The PDK used here is ASAP7 with modified .lib files: the timing, capacitance and power values were changed, while the .lef, .gds and wire RC files are unchanged. All results below are for the modified .lib, and differ from what the original PDK gives.

**config.mk**
```make
export PLATFORM = asap7
export DESIGN_NAME = memory_wishbone_master
export DESIGN_NICKNAME = d
export VERILOG_FILES = /design/src/rtl/memory_wishbone_master.sv
export SDC_FILE = /design/constraint.sdc
export NUM_CORES = 1
export LEC_CHECK = 0
export BUFFER_PORTS_ARGS = -buffer_cell BUFx2_ASAP7_75t_R
export CAP_MARGIN = 20
export CORE_MARGIN = 1
export CORE_UTILIZATION = 47
export CORNER = WC
export CTS_CLUSTER_DIAMETER = 50
export DETAILED_ROUTE_END_ITERATION = 10
export PLACE_DENSITY_LB_ADDON = 0.05
export SETUP_SLACK_MARGIN = 2.0
export SLEW_MARGIN = 30
export SYNTH_ARGS = -nofsm -noshare
export SYNTH_HDL_FRONTEND = slang
export SYNTH_SLANG_ARGS = --single-unit
export WC_NLDM_LIB_FILES = /design/modified/asap7sc7p5t_AO_RVT_SS_nldm_211120.lib /design/modified/asap7sc7p5t_INVBUF_RVT_SS_nldm_220122.lib /design/modified/asap7sc7p5t_OA_RVT_SS_nldm_211120.lib /design/modified/asap7sc7p5t_SIMPLE_RVT_SS_nldm_211120.lib /design/modified/asap7sc7p5t_SEQ_RVT_SS_nldm_220123.lib
```
**constraint.sdc**
```tcl
# times in ps, capacitances in fF
create_clock -name clk -period 530 [get_ports clk]
set_input_delay 0 -clock clk [delete_from_list [all_inputs] [get_ports clk]]
set_output_delay 0 -clock clk [all_outputs]
set_load 3 [all_outputs]
```
**src/rtl/memory_wishbone_master.sv**
```systemverilog
// Bridges a simple core-side memory request interface onto a Wishbone classic
// master. One transfer at a time: IDLE accepts a request, BUS runs the
// Wishbone cycle until ack, err or timeout, and DONE presents the result for
// exactly one cycle.
//
// Ports:
//   clk, rst                 clock; asynchronous active-low reset
//   memoryAddress/ByteSelect core request address (byte) and lane enables
//   memoryWriteEnable/ReadEnable, memoryDataWrite   request type and write data
//   memoryDataRead, memoryAccessFault               result, valid in DONE only
//   memoryBusy               transfer pending
//   wb_*                     Wishbone classic master side
module memory_wishbone_master #(
  parameter int unsigned TIMEOUT_CYCLES = 255
) (
  input  logic        clk,
  input  logic        rst,
  input  logic [31:0] memoryAddress,
  input  logic [3:0]  memoryByteSelect,
  input  logic        memoryWriteEnable,
  input  logic        memoryReadEnable,
  input  logic [31:0] memoryDataWrite,
  output logic [31:0] memoryDataRead,
  output logic        memoryBusy,
  output logic        memoryAccessFault,
  output logic        wb_cyc_o,
  output logic        wb_stb_o,
  output logic        wb_we_o,
  output logic [3:0]  wb_sel_o,
  output logic [31:0] wb_adr_o,
  output logic [31:0] wb_data_o,
  input  logic [31:0] wb_data_i,
  input  logic        wb_ack_i,
  input  logic        wb_err_i
);

  localparam logic [7:0] TimeoutLast = 8'(TIMEOUT_CYCLES - 1);

  typedef enum logic [1:0] {StIdle, StBus, StDone} state_e;

  state_e      state_q, state_d;
  logic [29:0] adr_q, adr_d;
  logic [3:0]  sel_q, sel_d;
  logic        we_q, we_d;
  logic [31:0] wdata_q, wdata_d;
  logic [7:0]  cnt_q, cnt_d;
  logic [31:0] rdata_q, rdata_d;
  logic        fault_q, fault_d;

  logic        req;
  logic        illegal;
  logic [31:0] lane_mask;
  logic        in_bus;
  logic        in_done;

  // Word-aligned bus: the byte offset bits are deliberately dropped.
  logic        unused_addr_lsb;
  assign unused_addr_lsb = ^memoryAddress[1:0];

  assign req     = memoryReadEnable | memoryWriteEnable;
  assign illegal = (memoryReadEnable & memoryWriteEnable) | (memoryByteSelect == 4'b0000);
  assign lane_mask = {{8{sel_q[3]}}, {8{sel_q[2]}}, {8{sel_q[1]}}, {8{sel_q[0]}}};

  always_comb begin
    state_d = state_q;
    adr_d   = adr_q;
    sel_d   = sel_q;
    we_d    = we_q;
    wdata_d = wdata_q;
    cnt_d   = cnt_q;
    rdata_d = rdata_q;
    fault_d = fault_q;
    unique case (state_q)
      StIdle: begin
        if (req) begin
          if (illegal) begin
            // Rejected without touching the bus.
            fault_d = 1'b1;
            rdata_d = '0;
            state_d = StDone;
          end else begin
            adr_d   = memoryAddress[31:2];
            sel_d   = memoryByteSelect;
            we_d    = memoryWriteEnable;
            wdata_d = memoryDataWrite;
            cnt_d   = '0;
            state_d = StBus;
          end
        end
      end
      StBus: begin
        // err takes priority over a simultaneous ack; ack in the last allowed
        // cycle still completes normally.
        if (wb_err_i) begin
          fault_d = 1'b1;
          rdata_d = '0;
          state_d = StDone;
        end else if (wb_ack_i) begin
          fault_d = 1'b0;
          rdata_d = we_q ? 32'h0 : (wb_data_i & lane_mask);
          state_d = StDone;
        end else if (cnt_q == TimeoutLast) begin
          fault_d = 1'b1;
          rdata_d = '0;
          state_d = StDone;
        end else begin
          cnt_d = cnt_q + 8'd1;
        end
      end
      StDone: begin
        state_d = StIdle;
      end
      default: begin
        state_d = StIdle;
      end
    endcase
  end

  always_ff @(posedge clk or negedge rst) begin
    if (!rst) begin
      state_q <= StIdle;
      adr_q   <= '0;
      sel_q   <= '0;
      we_q    <= 1'b0;
      wdata_q <= '0;
      cnt_q   <= '0;
      rdata_q <= '0;
      fault_q <= 1'b0;
    end else begin
      state_q <= state_d;
      adr_q   <= adr_d;
      sel_q   <= sel_d;
      we_q    <= we_d;
      wdata_q <= wdata_d;
      cnt_q   <= cnt_d;
      rdata_q <= rdata_d;
      fault_q <= fault_d;
    end
  end

  assign in_bus  = (state_q == StBus);
  assign in_done = (state_q == StDone);

  // Reset forces state_q to IDLE asynchronously, so cyc/stb drop at once.
  assign wb_cyc_o  = in_bus;
  assign wb_stb_o  = in_bus;
  assign wb_we_o   = in_bus & we_q;
  assign wb_sel_o  = in_bus ? sel_q : 4'b0000;
  assign wb_adr_o  = in_bus ? {adr_q, 2'b00} : 32'h0;
  assign wb_data_o = in_bus ? wdata_q : 32'h0;

  assign memoryBusy        = in_bus | ((state_q == StIdle) & req);
  assign memoryDataRead    = in_done ? rdata_q : 32'h0;
  assign memoryAccessFault = in_done & fault_q;

endmodule

```
**asap7_excerpts/config.mk**
```make
# From asap7/config.mk (excerpt)
# The design's config.mk overrides what is set with ?=.
export DONT_USE_CELLS          = *x1p*_ASAP7* *xp*_ASAP7*
export DONT_USE_CELLS          += SDF* ICG*
export IO_PLACER_H             ?= M4
export IO_PLACER_V             ?= M5
export MIN_ROUTING_LAYER       ?= M2
export MIN_CLK_ROUTING_LAYER   ?= M4
export MAX_ROUTING_LAYER       ?= M7
```
**asap7_excerpts/tech.lef**
```lef
# From asap7/lef/asap7_tech_1x_201209.lef (excerpt)
LAYER M1
  TYPE ROUTING ;
  DIRECTION VERTICAL ;
  PITCH 0.036 ;
  WIDTH 0.018 ;
END M1
LAYER M2
  TYPE ROUTING ;
  DIRECTION HORIZONTAL ;
  WIDTH 0.018 ;
  PITCH 0.045 0.036 ;
END M2
LAYER M3
  TYPE ROUTING ;
  DIRECTION VERTICAL ;
  PITCH 0.036 ;
  WIDTH 0.018 ;
END M3
LAYER M4
  TYPE ROUTING ;
  DIRECTION HORIZONTAL ;
  PITCH 0.048 ;
  WIDTH 0.024 ;
END M4
LAYER M5
  TYPE ROUTING ;
  DIRECTION VERTICAL ;
  PITCH 0.048 ;
  WIDTH 0.024 ;
END M5
LAYER M6
  TYPE ROUTING ;
  DIRECTION HORIZONTAL ;
  PITCH 0.064 ;
  WIDTH 0.032 ;
END M6
LAYER M7
  TYPE ROUTING ;
  DIRECTION VERTICAL ;
  PITCH 0.064 ;
  WIDTH 0.032 ;
  TYPE ROUTING ;
  DIRECTION VERTICAL ;
END M7
# From asap7/lef/asap7sc7p5t_28_R_1x_220121a.lef (excerpt)
SITE asap7sc7p5t
  CLASS CORE ;
  SIZE 0.054 BY 0.270 ;
END asap7sc7p5t
```
**asap7_excerpts/setRC.tcl**
```tcl
# From asap7/setRC.tcl (excerpt)
# kohm/um and fF/um, for estimates until the routed wires are extracted.
set_layer_rc -layer M2 -resistance 4.62311E-02 -capacitance 1.84542E-01
set_layer_rc -layer M3 -resistance 3.63251E-02 -capacitance 1.53955E-01
set_layer_rc -layer M4 -resistance 2.03083E-02 -capacitance 1.89434E-01
set_layer_rc -layer M5 -resistance 1.93005E-02 -capacitance 1.71593E-01
set_layer_rc -layer M6 -resistance 1.18619E-02 -capacitance 1.76146E-01
set_layer_rc -layer M7 -resistance 1.25311E-02 -capacitance 1.47030E-01
set_wire_rc -signal -resistance 3.23151E-02 -capacitance 1.73323E-01
set_wire_rc -clock -resistance 5.13971E-02 -capacitance 1.44549E-01
```
**asap7_excerpts/modified/cells.lib**
```liberty
/* modified .lib: these are not the original PDK's values */
/* Excerpt of the modified library that the flow read. It holds, for a selection of cell families,
   the type with the most total area after synthesis of the first run. Some cells of the worst setup
   path after synthesis of the first run are included. Delay tables are given for some arcs of that
   path, cut to the rows and columns near its slews and loads. Where several tables fit an arc's
   edges, the slowest sets its delay; tables that set no delay on this path are left out. The other
   tables are samples, cut to their first index points. All files have the units and conditions of
   the first. Other cells, attributes and tables are omitted. */
/* /design/modified/asap7sc7p5t_AO_RVT_SS_nldm_211120.lib (modified) */
library (asap7sc7p5t_AO_RVT_SS_nldm_211120) {
  delay_model : table_lookup;
  capacitive_load_unit (1,ff);
  leakage_power_unit : "1pW";
  time_unit : "1ps";
  voltage_unit : "1V";
  nom_voltage : 0.63;
  lu_table_template (delay_template_7x7_x1) {
    variable_1 : input_net_transition;
    variable_2 : total_output_net_capacitance;
  }
  power_lut_template (power_template_7x7_x1) {
    variable_1 : input_transition_time;
    variable_2 : total_output_net_capacitance;
  }
  cell (AO21x1_ASAP7_75t_R) {
    area : 0.08748;
    leakage_power () {
      value : 1595.57;
    }
    pin (Y) {
      direction : output;
      function : "(A1 * A2) + (B)";
      timing () {
        related_pin : "A1";
        timing_sense : positive_unate;
        timing_type : combinational;
        cell_rise (delay_template_7x7_x1) {
          index_1 ("5, 10, 20");
          index_2 ("0.72, 1.44, 2.88");
          values ( \
            "22.0774, 26.7753, 35.4307", \
            "23.2071, 27.9078, 36.562", \
            "25.3922, 30.0623, 38.7193" \
          );
        }
      }
      internal_power () {
        related_pin : "B";
        when : "(!A1 * !A2)";
        rise_power (power_template_7x7_x1) {
          index_1 ("5, 10, 20");
          index_2 ("0.72, 1.44");
          values ( \
            "0.0693566, 0.0716318", \
            "0.0673476, 0.0697108", \
            "0.0636538, 0.0657448" \
          );
        }
      }
    }
    pin (A1) {
      direction : input;
      capacitance : 0.4682;
      rise_capacitance : 0.4682;
      fall_capacitance : 0.461425;
    }
    pin (A2) {
      direction : input;
      capacitance : 0.480709;
      rise_capacitance : 0.480493;
      fall_capacitance : 0.480709;
    }
    pin (B) {
      direction : input;
      capacitance : 0.481518;
      rise_capacitance : 0.47806;
      fall_capacitance : 0.481518;
    }
  }
}
/* /design/modified/asap7sc7p5t_INVBUF_RVT_SS_nldm_220122.lib (modified) */
library (asap7sc7p5t_INVBUF_RVT_SS_nldm_211120) {
  lu_table_template (delay_template_7x7_x1) {
    variable_1 : input_net_transition;
    variable_2 : total_output_net_capacitance;
  }
  cell (BUFx12f_ASAP7_75t_R) {
    area : 0.26244;
    leakage_power () {
      value : 17991.5;
    }
    pin (Y) {
      direction : output;
      function : "A";
    }
    pin (A) {
      direction : input;
      capacitance : 1.95821;
      rise_capacitance : 1.95821;
      fall_capacitance : 1.95734;
    }
  }
  cell (BUFx3_ASAP7_75t_R) {
    area : 0.08748;
    pin (Y) {
      direction : output;
      function : "A";
      timing () {
        related_pin : "A";
        timing_sense : positive_unate;
        timing_type : combinational;
        cell_rise (delay_template_7x7_x1) {
          index_1 ("10, 20, 40");
          index_2 ("1.44, 2.88");
          values ( \
            "39.0526, 45.33", \
            "45.329, 51.5648", \
            "56.5272, 62.8348" \
          );
        }
      }
    }
    pin (A) {
      direction : input;
      capacitance : 0.528936;
      rise_capacitance : 0.52889;
      fall_capacitance : 0.528936;
    }
  }
  cell (BUFx6f_ASAP7_75t_R) {
    area : 0.1458;
    pin (Y) {
      direction : output;
      function : "A";
      timing () {
        related_pin : "A";
        timing_sense : positive_unate;
        timing_type : combinational;
        cell_rise (delay_template_7x7_x1) {
          index_1 ("40, 80, 160");
          index_2 ("5.76, 11.52");
          values ( \
            "60.8074, 72.0959", \
            "76.6363, 88.0852", \
            "99.0283, 110.824" \
          );
        }
      }
    }
    pin (A) {
      direction : input;
      capacitance : 1.00732;
      rise_capacitance : 1.00732;
      fall_capacitance : 1.00622;
    }
  }
  cell (INVx1_ASAP7_75t_R) {
    area : 0.04374;
    leakage_power () {
      value : 700.086;
    }
    pin (Y) {
      direction : output;
      function : "!A";
    }
    pin (A) {
      direction : input;
      capacitance : 0.54404;
      rise_capacitance : 0.54404;
      fall_capacitance : 0.543425;
    }
  }
  cell (INVx5_ASAP7_75t_R) {
    area : 0.10206;
    pin (Y) {
      direction : output;
      function : "!A";
      timing () {
        related_pin : "A";
        timing_sense : negative_unate;
        timing_type : combinational;
        cell_rise (delay_template_7x7_x1) {
          index_1 ("20, 40");
          index_2 ("2.88, 5.76");
          values ( \
            "18.4384, 24.2843", \
            "24.3874, 32.5818" \
          );
        }
      }
    }
    pin (A) {
      direction : input;
      capacitance : 2.53592;
      rise_capacitance : 2.53592;
      fall_capacitance : 2.53324;
    }
  }
}
/* /design/modified/asap7sc7p5t_OA_RVT_SS_nldm_211120.lib (modified) */
library (asap7sc7p5t_OA_RVT_SS_nldm_211120) {
  lu_table_template (delay_template_7x7_x1) {
    variable_1 : input_net_transition;
    variable_2 : total_output_net_capacitance;
  }
  cell (OA211x2_ASAP7_75t_R) {
    area : 0.11664;
    leakage_power () {
      value : 2828.35;
    }
    pin (Y) {
      direction : output;
      function : "(A1 * B * C) + (A2 * B * C)";
    }
    pin (A1) {
      direction : input;
      capacitance : 0.380115;
      rise_capacitance : 0.378045;
      fall_capacitance : 0.380115;
    }
    pin (A2) {
      direction : input;
      capacitance : 0.404379;
      rise_capacitance : 0.404379;
      fall_capacitance : 0.404001;
    }
    pin (B) {
      direction : input;
      capacitance : 0.306551;
      rise_capacitance : 0.306551;
      fall_capacitance : 0.302345;
    }
    pin (C) {
      direction : input;
      capacitance : 0.315131;
      rise_capacitance : 0.315131;
      fall_capacitance : 0.309346;
    }
  }
  cell (OA22x2_ASAP7_75t_R) {
    area : 0.1458;
    pin (Y) {
      direction : output;
      function : "(A1 * B1) + (A1 * B2) + (A2 * B1) + (A2 * B2)";
      timing () {
        related_pin : "A2";
        timing_sense : positive_unate;
        timing_type : combinational;
        when : "(!A1 * B1 * !B2)";
        cell_rise (delay_template_7x7_x1) {
          index_1 ("20, 40, 80");
          index_2 ("1.44, 2.88");
          values ( \
            "42.3494, 49.2554", \
            "50.3081, 57.1311", \
            "62.5703, 69.5875" \
          );
        }
      }
    }
    pin (A1) {
      direction : input;
      capacitance : 0.424628;
      rise_capacitance : 0.421163;
      fall_capacitance : 0.424628;
    }
    pin (A2) {
      direction : input;
      capacitance : 0.456674;
      rise_capacitance : 0.456618;
      fall_capacitance : 0.456674;
    }
    pin (B1) {
      direction : input;
      capacitance : 0.38703;
      rise_capacitance : 0.38703;
      fall_capacitance : 0.386702;
    }
    pin (B2) {
      direction : input;
      capacitance : 0.431206;
      rise_capacitance : 0.431206;
      fall_capacitance : 0.426838;
    }
  }
}
/* /design/modified/asap7sc7p5t_SIMPLE_RVT_SS_nldm_211120.lib (modified) */
library (asap7sc7p5t_SIMPLE_RVT_SS_nldm_211120) {
  lu_table_template (delay_template_7x7_x1) {
    variable_1 : input_net_transition;
    variable_2 : total_output_net_capacitance;
  }
  power_lut_template (power_template_7x7_x1) {
    variable_1 : input_transition_time;
    variable_2 : total_output_net_capacitance;
  }
  cell (AND3x1_ASAP7_75t_R) {
    area : 0.08748;
    leakage_power () {
      value : 1598.27;
    }
    pin (Y) {
      direction : output;
      function : "(A * B * C)";
    }
    pin (A) {
      direction : input;
      capacitance : 0.652915;
      rise_capacitance : 0.650985;
      fall_capacitance : 0.652915;
    }
    pin (B) {
      direction : input;
      capacitance : 0.608248;
      rise_capacitance : 0.608248;
      fall_capacitance : 0.597361;
    }
    pin (C) {
      direction : input;
      capacitance : 0.607308;
      rise_capacitance : 0.607308;
      fall_capacitance : 0.594317;
    }
  }
  cell (AND4x1_ASAP7_75t_R) {
    area : 0.10206;
    pin (Y) {
      direction : output;
      function : "(A * B * C * D)";
      timing () {
        related_pin : "A";
        timing_sense : positive_unate;
        timing_type : combinational;
        cell_rise (delay_template_7x7_x1) {
          index_1 ("10, 20, 40");
          index_2 ("0.72, 1.44, 2.88");
          values ( \
            "59.9296, 69.6016, 85.9505", \
            "63.4265, 73.107, 89.4785", \
            "72.0789, 81.649, 97.8575" \
          );
        }
      }
    }
    pin (A) {
      direction : input;
      capacitance : 0.658143;
      rise_capacitance : 0.65736;
      fall_capacitance : 0.658143;
    }
    pin (B) {
      direction : input;
      capacitance : 0.60802;
      rise_capacitance : 0.60802;
      fall_capacitance : 0.597537;
    }
    pin (C) {
      direction : input;
      capacitance : 0.603698;
      rise_capacitance : 0.603698;
      fall_capacitance : 0.591392;
    }
    pin (D) {
      direction : input;
      capacitance : 0.626512;
      rise_capacitance : 0.626512;
      fall_capacitance : 0.612614;
    }
  }
  cell (NAND2x1_ASAP7_75t_R) {
    area : 0.08748;
    leakage_power () {
      value : 1336.07;
    }
    pin (Y) {
      direction : output;
      function : "(!A) + (!B)";
      timing () {
        related_pin : "A";
        timing_sense : negative_unate;
        timing_type : combinational;
        cell_rise (delay_template_7x7_x1) {
          index_1 ("5, 10, 20");
          index_2 ("0.72, 1.44, 2.88");
          values ( \
            "17.0587, 22.4678, 33.058", \
            "18.9325, 24.388, 35.0222", \
            "22.9641, 28.3865, 39.021" \
          );
        }
      }
    }
    pin (A) {
      direction : input;
      capacitance : 1.07288;
      rise_capacitance : 1.07288;
      fall_capacitance : 1.03521;
    }
    pin (B) {
      direction : input;
      capacitance : 1.07236;
      rise_capacitance : 1.07225;
      fall_capacitance : 1.07236;
    }
  }
  cell (NOR2x1_ASAP7_75t_R) {
    area : 0.08748;
    leakage_power () {
      value : 1203.75;
    }
    pin (Y) {
      direction : output;
      function : "(!A * !B)";
      timing () {
        related_pin : "A";
        timing_sense : negative_unate;
        timing_type : combinational;
        cell_rise (delay_template_7x7_x1) {
          index_1 ("5, 10");
          index_2 ("0.72, 1.44");
          values ( \
            "13.9447, 18.5948", \
            "15.5768, 20.2614" \
          );
        }
      }
      internal_power () {
        related_pin : "B";
        rise_power (power_template_7x7_x1) {
          index_1 ("5, 10, 20");
          index_2 ("0.72, 1.44, 2.88");
          values ( \
            "0.118182, 0.119902, 0.120846", \
            "0.115013, 0.117076, 0.118802", \
            "0.112457, 0.114135, 0.116712" \
          );
        }
      }
    }
    pin (A) {
      direction : input;
      capacitance : 1.03423;
      rise_capacitance : 1.0044;
      fall_capacitance : 1.03423;
    }
    pin (B) {
      direction : input;
      capacitance : 1.05122;
      rise_capacitance : 1.05122;
      fall_capacitance : 1.04932;
    }
  }
  cell (OR5x1_ASAP7_75t_R) {
    area : 0.11664;
    leakage_power () {
      value : 1117.39;
    }
    pin (Y) {
      direction : output;
      function : "(A) + (B) + (C) + (D) + (E)";
      timing () {
        related_pin : "A";
        timing_sense : positive_unate;
        timing_type : combinational;
        cell_rise (delay_template_7x7_x1) {
          index_1 ("5, 10, 20");
          index_2 ("0.72, 1.44, 2.88");
          values ( \
            "20.8945, 25.3756, 33.7466", \
            "22.4762, 26.9614, 35.3429", \
            "25.8035, 30.2665, 38.6519" \
          );
        }
      }
    }
    pin (A) {
      direction : input;
      capacitance : 0.560347;
      rise_capacitance : 0.560347;
      fall_capacitance : 0.557932;
    }
    pin (B) {
      direction : input;
      capacitance : 0.504297;
      rise_capacitance : 0.497063;
      fall_capacitance : 0.504297;
    }
    pin (C) {
      direction : input;
      capacitance : 0.502505;
      rise_capacitance : 0.493088;
      fall_capacitance : 0.502505;
    }
    pin (D) {
      direction : input;
      capacitance : 0.50399;
      rise_capacitance : 0.492898;
      fall_capacitance : 0.50399;
    }
    pin (E) {
      direction : input;
      capacitance : 0.547137;
      rise_capacitance : 0.534898;
      fall_capacitance : 0.547137;
    }
  }
  cell (TIEHIx1_ASAP7_75t_R) {
    area : 0.04374;
    leakage_power () {
      value : 1.25266;
    }
    pin (H) {
      direction : output;
      function : "1";
    }
  }
}
/* /design/modified/asap7sc7p5t_SEQ_RVT_SS_nldm_220123.lib (modified) */
library (asap7sc7p5t_SEQ_RVT_SS_nldm_220123) {
  lu_table_template (delay_template_7x7) {
    variable_1 : input_net_transition;
    variable_2 : total_output_net_capacitance;
  }
  power_lut_template (passive_power_template_7x1) {
    variable_1 : input_transition_time;
  }
  cell (DFFASRHQNx1_ASAP7_75t_R) {
    area : 0.37908;
    leakage_power () {
      value : 4244.65;
    }
    pin (QN) {
      direction : output;
      function : "IQN";
      timing () {
        related_pin : "CLK";
        timing_sense : non_unate;
        timing_type : rising_edge;
        cell_fall (delay_template_7x7) {
          index_1 ("5, 10");
          index_2 ("0.72, 1.44");
          values ( \
            "92.3971, 103.153", \
            "94.504, 105.284" \
          );
        }
      }
    }
    pin (CLK) {
      direction : input;
      capacitance : 0.360205;
      rise_capacitance : 0.360205;
      fall_capacitance : 0.359719;
      internal_power () {
        when : "(!D * !RESETN * !SETN * !QN)";
        rise_power (passive_power_template_7x1) {
          index_1 ("5, 10");
          values ( \
            "0.180428, 0.179092" \
          );
        }
      }
    }
    pin (D) {
      direction : input;
      capacitance : 0.438083;
      rise_capacitance : 0.438083;
      fall_capacitance : 0.433005;
    }
    pin (RESETN) {
      direction : input;
      capacitance : 0.584341;
      rise_capacitance : 0.584341;
      fall_capacitance : 0.581885;
    }
    pin (SETN) {
      direction : input;
      capacitance : 0.85192;
      rise_capacitance : 0.85192;
      fall_capacitance : 0.851497;
    }
    ff (IQN,IQNN) {
      clear : "!SETN";
      clocked_on : "CLK";
      next_state : "!D";
      preset : "!RESETN";
    }
  }
}
```
Results with the modified .lib:
; Use of the excerpt's cells after synthesis of the first run
[synth_cell_usage]
columns = cell, n, total_area_um2
row1 = DFFASRHQNx1, 110, 41.699
row2 = NOR2x1, 139, 12.160
row3 = AO21x1, 70, 6.124
row4 = AND3x1, 43, 3.762
row5 = INVx1, 51, 2.231
row6 = BUFx12f, 7, 1.837
row7 = BUFx6f, 6, 0.875
row8 = BUFx3, 5, 0.437
row9 = OR5x1, 3, 0.350
row10 = OA211x2, 2, 0.233
row11 = AND4x1, 2, 0.204
row12 = NAND2x1, 2, 0.175
row13 = OA22x2, 1, 0.146
row14 = INVx5, 1, 0.102
row15 = TIEHIx1, 1, 0.044
row16 = types not in the excerpt (18), 78, 9.433
row17 = all cells, 521, 79.811

; Cell delays on the worst setup path before layout of the first run
; OpenSTA, ideal clock, no wires.
[synth_launch]
kind = register to register
launch_clock_arrival_ps = 0.0
[synth_arcs]
columns = cell, pins, edge_in_out, input_transition_ps, load_fF, cell_delay_ps
row1 = DFFASRHQNx1, CLK -> QN, rise -> fall, 0.0, 1.01, 94.6
row2 = BUFx6f, A -> Y, fall -> fall, 44.8, 8.18, 71.3
row3 = INVx5, A -> Y, fall -> rise, 36.3, 5.20, 29.5
row4 = AND4x1, A -> Y, rise -> rise, 34.2, 1.73, 82.4
row5 = BUFx6f, A -> Y, rise -> rise, 55.1, 6.41, 68.1
row6 = AND3x1, B -> Y, rise -> rise, 37.9, 0.46, 58.8
row7 = OA22x2, A2 -> Y, rise -> rise, 26.5, 0.53, 40.6
row8 = BUFx3, A -> Y, rise -> rise, 16.6, 0.44, 38.8
[synth_path_end]
arrival_ps = 484.0
t_required_ps = 490.1
path_slack_ps = 6.1

Results with the modified .lib:
==> flow_summary.json, run 1 <==
{
  "netlist_instances": 521,
  "die_y_um": 15.0,
  "maxSlewViolCount": 0,
  "fp.dieArea_um2": 226,
  "via_count": 8318,
  "vias_per_cell": 6.14,
  "dpl_cell_area_um2": 99.8,
  "synth-seq-cells": 110,
  "finalNetCount": 1361,
  "clk_pin_slew_worst_paths_ps": 64,
  "start_util": 0.485,
  "status": "finished, violations left",
  "hold_path.class": "input port to flip-flop",
  "ys_seq_area_frac": 0.522,
  "htreeDepth": 3,
  "stdcell_area_um2": 141,
  "antenna_left": 0,
  "rsz0062_at_grt": "true",
  "powerDensity_mw_per_mm2": 6250,
  "hold_viol_final": 0,
  "drt-initial-drc-count": 242,
  "post-route-drc-count": 0,
  "grt_pass1_vias": 6821,
  "place_congestion": 0.582,
  "crit_slowest_cell": "DFFASRHQNx1",
  "final_common_cell": "BUFx2",
  "min_period_ps": 621,
  "fp-row-count": 47,
  "drive_gt1_frac": 0.566,
  "critPathMaxFanout": 32,
  "grt.overflow.total": 0,
  "core_um2": 164,
  "ir_drop_mv": 2.72,
  "place_ws_ps": 7.59,
  "antenna_cells": 0,
  "syn-mean-instance-area_um2": 0.153,
  "synthFlopType": "DFFASRHQNx1",
  "fmax_mhz": 1610,
  "worstMarginPinSlew_ps": 168,
  "async_flop_share": 1.00,
  "synth_area_um2": 79.8,
  "cp.required_ps": 530,
  "wl_per_cell_um": 1.99,
  "setup_viol": 200,
  "max_cap_violations": 0,
  "grt_max_degree": 60,
  "clk_latency_ps": 168,
  "path_cells": "INVx2, BUFx12f, AND3x1, BUFx3",
  "worstPathArrival_ps": 621,
  "leakagePower_nw": 2490,
  "cts_tree": "built",
  "setup_slack_ps": -91.5,
  "slew_headroom": 0.474,
  "clock_skew_ps": 11.2,
  "grt_pass1_wl_um": 3290,
  "path_buf_inv": 3,
  "slowest_delay_ps": 164,
  "dp_hpwl_um": 1340,
  "ys_types": 33,
  "endpoint_kind": "output port",
  "tns_ps": -10739,
  "grt_usage": 0.112,
  "portBuffers": 206,
  "critical_path.top_delay_family": "buffers and inverters",
  "cts_made_buffers": 9,
  "clock_path_buffers": 2,
  "clockRootBuffer": "BUFx4",
  "wl_um": 2690,
  "syn_to_final_growth_pct": 76.5,
  "cp-start-kind": "flip-flop",
  "path_class": "flip-flop to output port",
  "period_share": 1.17,
  "die_x_um": 15.0,
  "hold_ws_ps": 19.6,
  "yosys_warnings": 1,
  "num_io_pins": 211,
  "most-common-layout-cells": "BUFx2, NOR2x1, DFFASRHQNx1, TIEHIx1, AO21x1",
  "cts_num_sinks": 110,
  "violations": "setup timing",
  "dr.pass1.iters": 4
}
-- cells in the mapped netlist, drive strengths merged, types with 2 or more instances --
cell type / instances / area, um^2
NOR2: 139 / 12.2
DFFASRHQN: 110 / 41.7
AO21: 70 / 6.12
INV: 52 / 2.33
AND3: 43 / 3.76
BUF: 42 / 5.07
AO22: 32 / 4.62
OR4: 3 / 0.306
OR5: 3 / 0.350
AND2: 2 / 0.175
AND4: 2 / 0.204
AND5: 2 / 0.408
AO211: 2 / 0.467
AO221: 2 / 0.292
AO32: 2 / 0.233
AOI21: 2 / 0.233
NAND2: 2 / 0.175
OA211: 2 / 0.233
OAI21: 2 / 0.233
-- through the flow --
step                instances  total power, W  utilization
floorplan                 631        0.000572            -
global placement          910        0.000630        0.607
detailed placement        910        0.000634        0.607
CTS                      1118        0.000795        0.729
global route             1354        0.000909        0.856
finish                   1354        0.000880        0.856
-- layout make-up --
| cell class | instances | area (um^2) |
|---|---|---|
| clock inverters | 2 | 0.117 |
| well taps | 94 | 2.74 |
| fillers | 578 | 23.6 |
| repair buffers | 655 | 56.6 |
| multi-input cells | 315 | 30.7 |
| inverters | 52 | 2.36 |
| clock buffers | 14 | 1.78 |
| tie cells | 112 | 4.90 |
| flip-flops and latches | 110 | 41.7 |
-- routing by layer --
metal | global-route usage | up-vias | routed length (um)
M3 | 0.238 | 698 | 1500
M2 | 0.225 | 4418 | 788
M1 | - | 3057 | -
M4 | 0.0306 | 145 | 264
M6 | 0 | 0 | 0
M5 | 0.0521 | 0 | 145
M7 | 0 | - | 0
-- logic make-up (layout without fill, tap and decap cells) --
family | count (synthesis) | in the layout | synth area share
other cells | 2 | 112 | 0.00110
compound gates | 115 | 115 | 0.158
flops | 110 | 110 | 0.522
buf+inv | 94 | 723 | 0.0928
simple gates | 200 | 200 | 0.226
-- worst paths after layout --
check / slack [ps] / endpoint / cells after the start / from
hold / removal: 20 / we_q / 5 / memoryWriteEnable
hold reg to reg: 89 / fault_q / 1 / fault_q
min in group asynchronous: 25 / rdata_q[30] / 6 / rst
setup reg to reg: -90 / adr_q[21] / 8 / state_q[0]
setup / recovery: -91 / memoryDataRead[10] / 4 / state_q[1]
max in group asynchronous: 301 / wdata_q[14] / 8 / rst
-- power by group --
group	internal [W]	switching, W
clock	0.0000440	0.0000535
sequential	0.000223	0.0000650
combinational	0.000235	0.000257
-- registers in the layout, summed over array words and instances, names as in the netlist --
signal	count
rdata_q	32
wdata_q	32
we_q	1
fault_q	1
adr_q	30
state_q	2
cnt_q	8
sel_q	4
-- worst min-delay path, cell delays in order --
cell	delay, ps
BUFx2	39
BUFx2	49
BUFx2	51
BUFx2	53
AO32x1	34
-- timing repair --
item | CTS | global route
pin swaps | 10 | 12
setup buffers | 5 | 7
setup endpoints to repair | 103 | 211
gates cloned | 0 | 5
endpoints found under the hold margin | 190 | 106
hold buffers | 187 | 221
Note: power is estimated with default switching activity, not from simulation.
==> run 2: changes to the inputs <==
--- a/config.mk
+++ b/config.mk
@@ -5,14 +5,14 @@
 export SDC_FILE = /design/constraint.sdc
 export NUM_CORES = 1
 export LEC_CHECK = 0
-export BUFFER_PORTS_ARGS = -buffer_cell BUFx2_ASAP7_75t_R
+export BUFFER_PORTS_ARGS = -buffer_cell BUFx3_ASAP7_75t_R
 export CAP_MARGIN = 20
 export CORE_MARGIN = 1
 export CORE_UTILIZATION = 47
 export CORNER = WC
 export CTS_CLUSTER_DIAMETER = 50
 export DETAILED_ROUTE_END_ITERATION = 10
-export PLACE_DENSITY_LB_ADDON = 0.05
+export PLACE_DENSITY = 0.77
 export SETUP_SLACK_MARGIN = 2.0
 export SLEW_MARGIN = 30
 export SYNTH_ARGS = -nofsm -noshare
Results with the modified .lib:
==> run 2 against run 1 <==
  * The run still ends with setup timing unresolved
  * Design area rose by 4.7%
  * Final cell count grew 1.4%
  * Worst hold slack lost 14 ps
  * Core utilization up 4.0 points
  * Register-to-register slack better by 42 ps
  * Critical path depth grew 1
  * Non-clock buffer count increased by 14
==> flow_summary.json, run 2 (synthesized netlist as in run 1, its figures left out) <==
{
  "syn_to_final_growth_pct": 84.7,
  "critPathMaxFanout": 7,
  "grt_pass1_wl_um": 3620,
  "hold_start": "memoryByteSelect[1]",
  "clock_path_buffers": 2,
  "worstMarginPinSlew_ps": 156,
  "dr.pass1.iters": 4,
  "clock_skew_ps": 13.1,
  "htreeDepth": 3,
  "crit_slowest_cell": "DFFASRHQNx1",
  "grt_max_degree": 35,
  "place_congestion": 0.591,
  "antenna_left": 0,
  "endpoint_kind": "output port",
  "hold_end": "sel_q[1]",
  "wl_um": 3180,
  "clk_latency_ps": 175,
  "hold_ws_ps": 5.47,
  "core_um2": 164,
  "status": "finished, violations left",
  "wl_per_cell_um": 2.31,
  "vias_per_cell": 6.53,
  "tns_ps": -11061,
  "cp.required_ps": 530,
  "place_ws_ps": 12.8,
  "most-common-layout-cells": "BUFx2, BUFx3, NOR2x1",
  "total_power_w": 0.000965,
  "maxSlewViolCount": 0,
  "slew_headroom": 0.514,
  "powerDensity_mw_per_mm2": 6550,
  "die_y_um": 15.0,
  "clk_pin_slew_worst_paths_ps": 70,
  "slowest_delay_ps": 150,
  "fill_cells": 479,
  "rrSetupSlack_ps": -48,
  "die_x_um": 15.0,
  "dp_hpwl_um": 1440,
  "grt_pass1_vias": 7176,
  "fp.dieArea_um2": 226,
  "rr_worst_depth": 6,
  "path_class": "flip-flop to output port",
  "worstPathArrival_ps": 633,
  "drt-initial-drc-count": 158,
  "min_period_ps": 633,
  "portBuffers": 206,
  "rsz0062_at_grt": "true",
  "cp-start-kind": "flip-flop",
  "wl_m3_um": 1770,
  "fin_cells": 1373,
  "drive_gt1_frac": 0.584,
  "period_share": 1.19,
  "post-route-drc-count": 0,
  "setup_slack_ps": -103,
  "dp.cells": 918,
  "leakagePower_nw": 2750,
  "path_cells": "BUFx6f, INVx8, BUFx12f, AND3x1, BUFx3",
  "drt-m2-wl_um": 808,
  "rr_startpoint": "state_q[0]",
  "via_count": 8962,
  "route.m4.wl_um": 357,
  "start_util": 0.485,
  "fp-row-count": 47,
  "finalNetCount": 1380,
  "antenna_cells": 0,
  "regToRegEndpoint": "cnt_q[6]",
  "hold_viol_final": 0,
  "grt.overflow.total": 0,
  "hold_depth": 5,
  "final_common_cell": "BUFx2",
  "fmax_mhz": 1580,
  "max_cap_violations": 0,
  "cts_num_sinks": 110,
  "num_io_pins": 211,
  "cts_made_buffers": 9,
  "reg.largest.list": "rdata_q x32, wdata_q x32, adr_q x30",
  "grt_usage": 0.126,
  "ir_drop_mv": 2.61,
  "violations": "setup timing",
  "clockRootBuffer": "BUFx4",
  "hold_path.class": "input port to flip-flop",
  "setup_viol": 172,
  "cts_tree": "built"
}
==> run 2: cell types whose count changed in the layout (fill, tap and decap cells not counted), moves of 10 or more <==
cell     change
NOR2x1      -15
BUFx3      +110
BUFx6f      +17
BUFx2      -119
NOR2x2      +15
BUFx12f     +10
==> run 2: cell type report <==
| type | count | area, um^2 | share of cell area |
|---|---|---|---|
| tie cells | 112 | 4.90 | 0.0332 |
| inverters | 52 | 2.43 | 0.0165 |
| multi-input cells | 320 | 32.7 | 0.222 |
| clock buffers | 12 | 1.62 | 0.0110 |
| flip-flops and latches | 110 | 41.7 | 0.283 |
| repair buffers | 669 | 61.1 | 0.414 |
| well taps | 94 | 2.74 | 0.0186 |
| clock inverters | 4 | 0.262 | 0.00178 |
==> run 2: stage by stage <==
step	cell area (um^2)	util
2_1_floorplan	84.6	-
4_1_cts	129	0.783
3_3_place_gp	103	0.628
3_5_place_dp	104	0.631
5_1_grt	147	0.896
6_report	147	0.896
==> run 2: worst max path at each step <==
| stage | slack, ps | from | cells after the start | endpoint |
|---|---|---|---|---|
| final | -103 | state_q[1] | 5 | memoryDataRead[2] |
| after global routing | -123 | state_q[1] | 5 | memoryDataRead[3] |
| after CTS | -95 | state_q[1] | 5 | wb_adr_o[8] |
| after detailed placement | 13 | state_q[0] | 4 | wdata_q[13] |
| after global placement | 19 | state_q[1] | 5 | memoryDataRead[19] |
| after floorplan | 6 | state_q[0] | 7 | cnt_q[6] |
==> run 2: where the power goes <==
| group | switching [W] | leakage, nW | internal, W |
|---|---|---|---|
| logic | 0.000292 | 2450 | 0.000273 |
| registers | 0.0000740 | 250 | 0.000223 |
| clock network | 0.0000581 | 50.4 | 0.0000416 |
==> run 2: what timing repair did <==
| action | CTS | global route |
|---|---|---|
| pin swaps | 20 | 28 |
| setup buffers | 11 | 6 |
| setup endpoints to repair | 111 | 178 |
| hold buffers | 193 | 213 |
| gates cloned | 11 | 6 |
| hold endpoints to repair | 214 | 102 |
==> run 2: routing by layer <==
layer,share of wire,track usage,vias up
M2,0.25,0.241,4693
M6,0,0,0
M1,-,-,3109
M7,0,0,-
M3,0.56,0.276,931
M5,0.077,0.0651,0
M4,0.11,0.0310,229
==> run 2: critical path, delay by kind of cell (launching register included) <==
family / cells / cell delay [ps]
DFF: 1 / 150
and+or+nand+nor: 1 / 62
buffers and inverters: 4 / 244
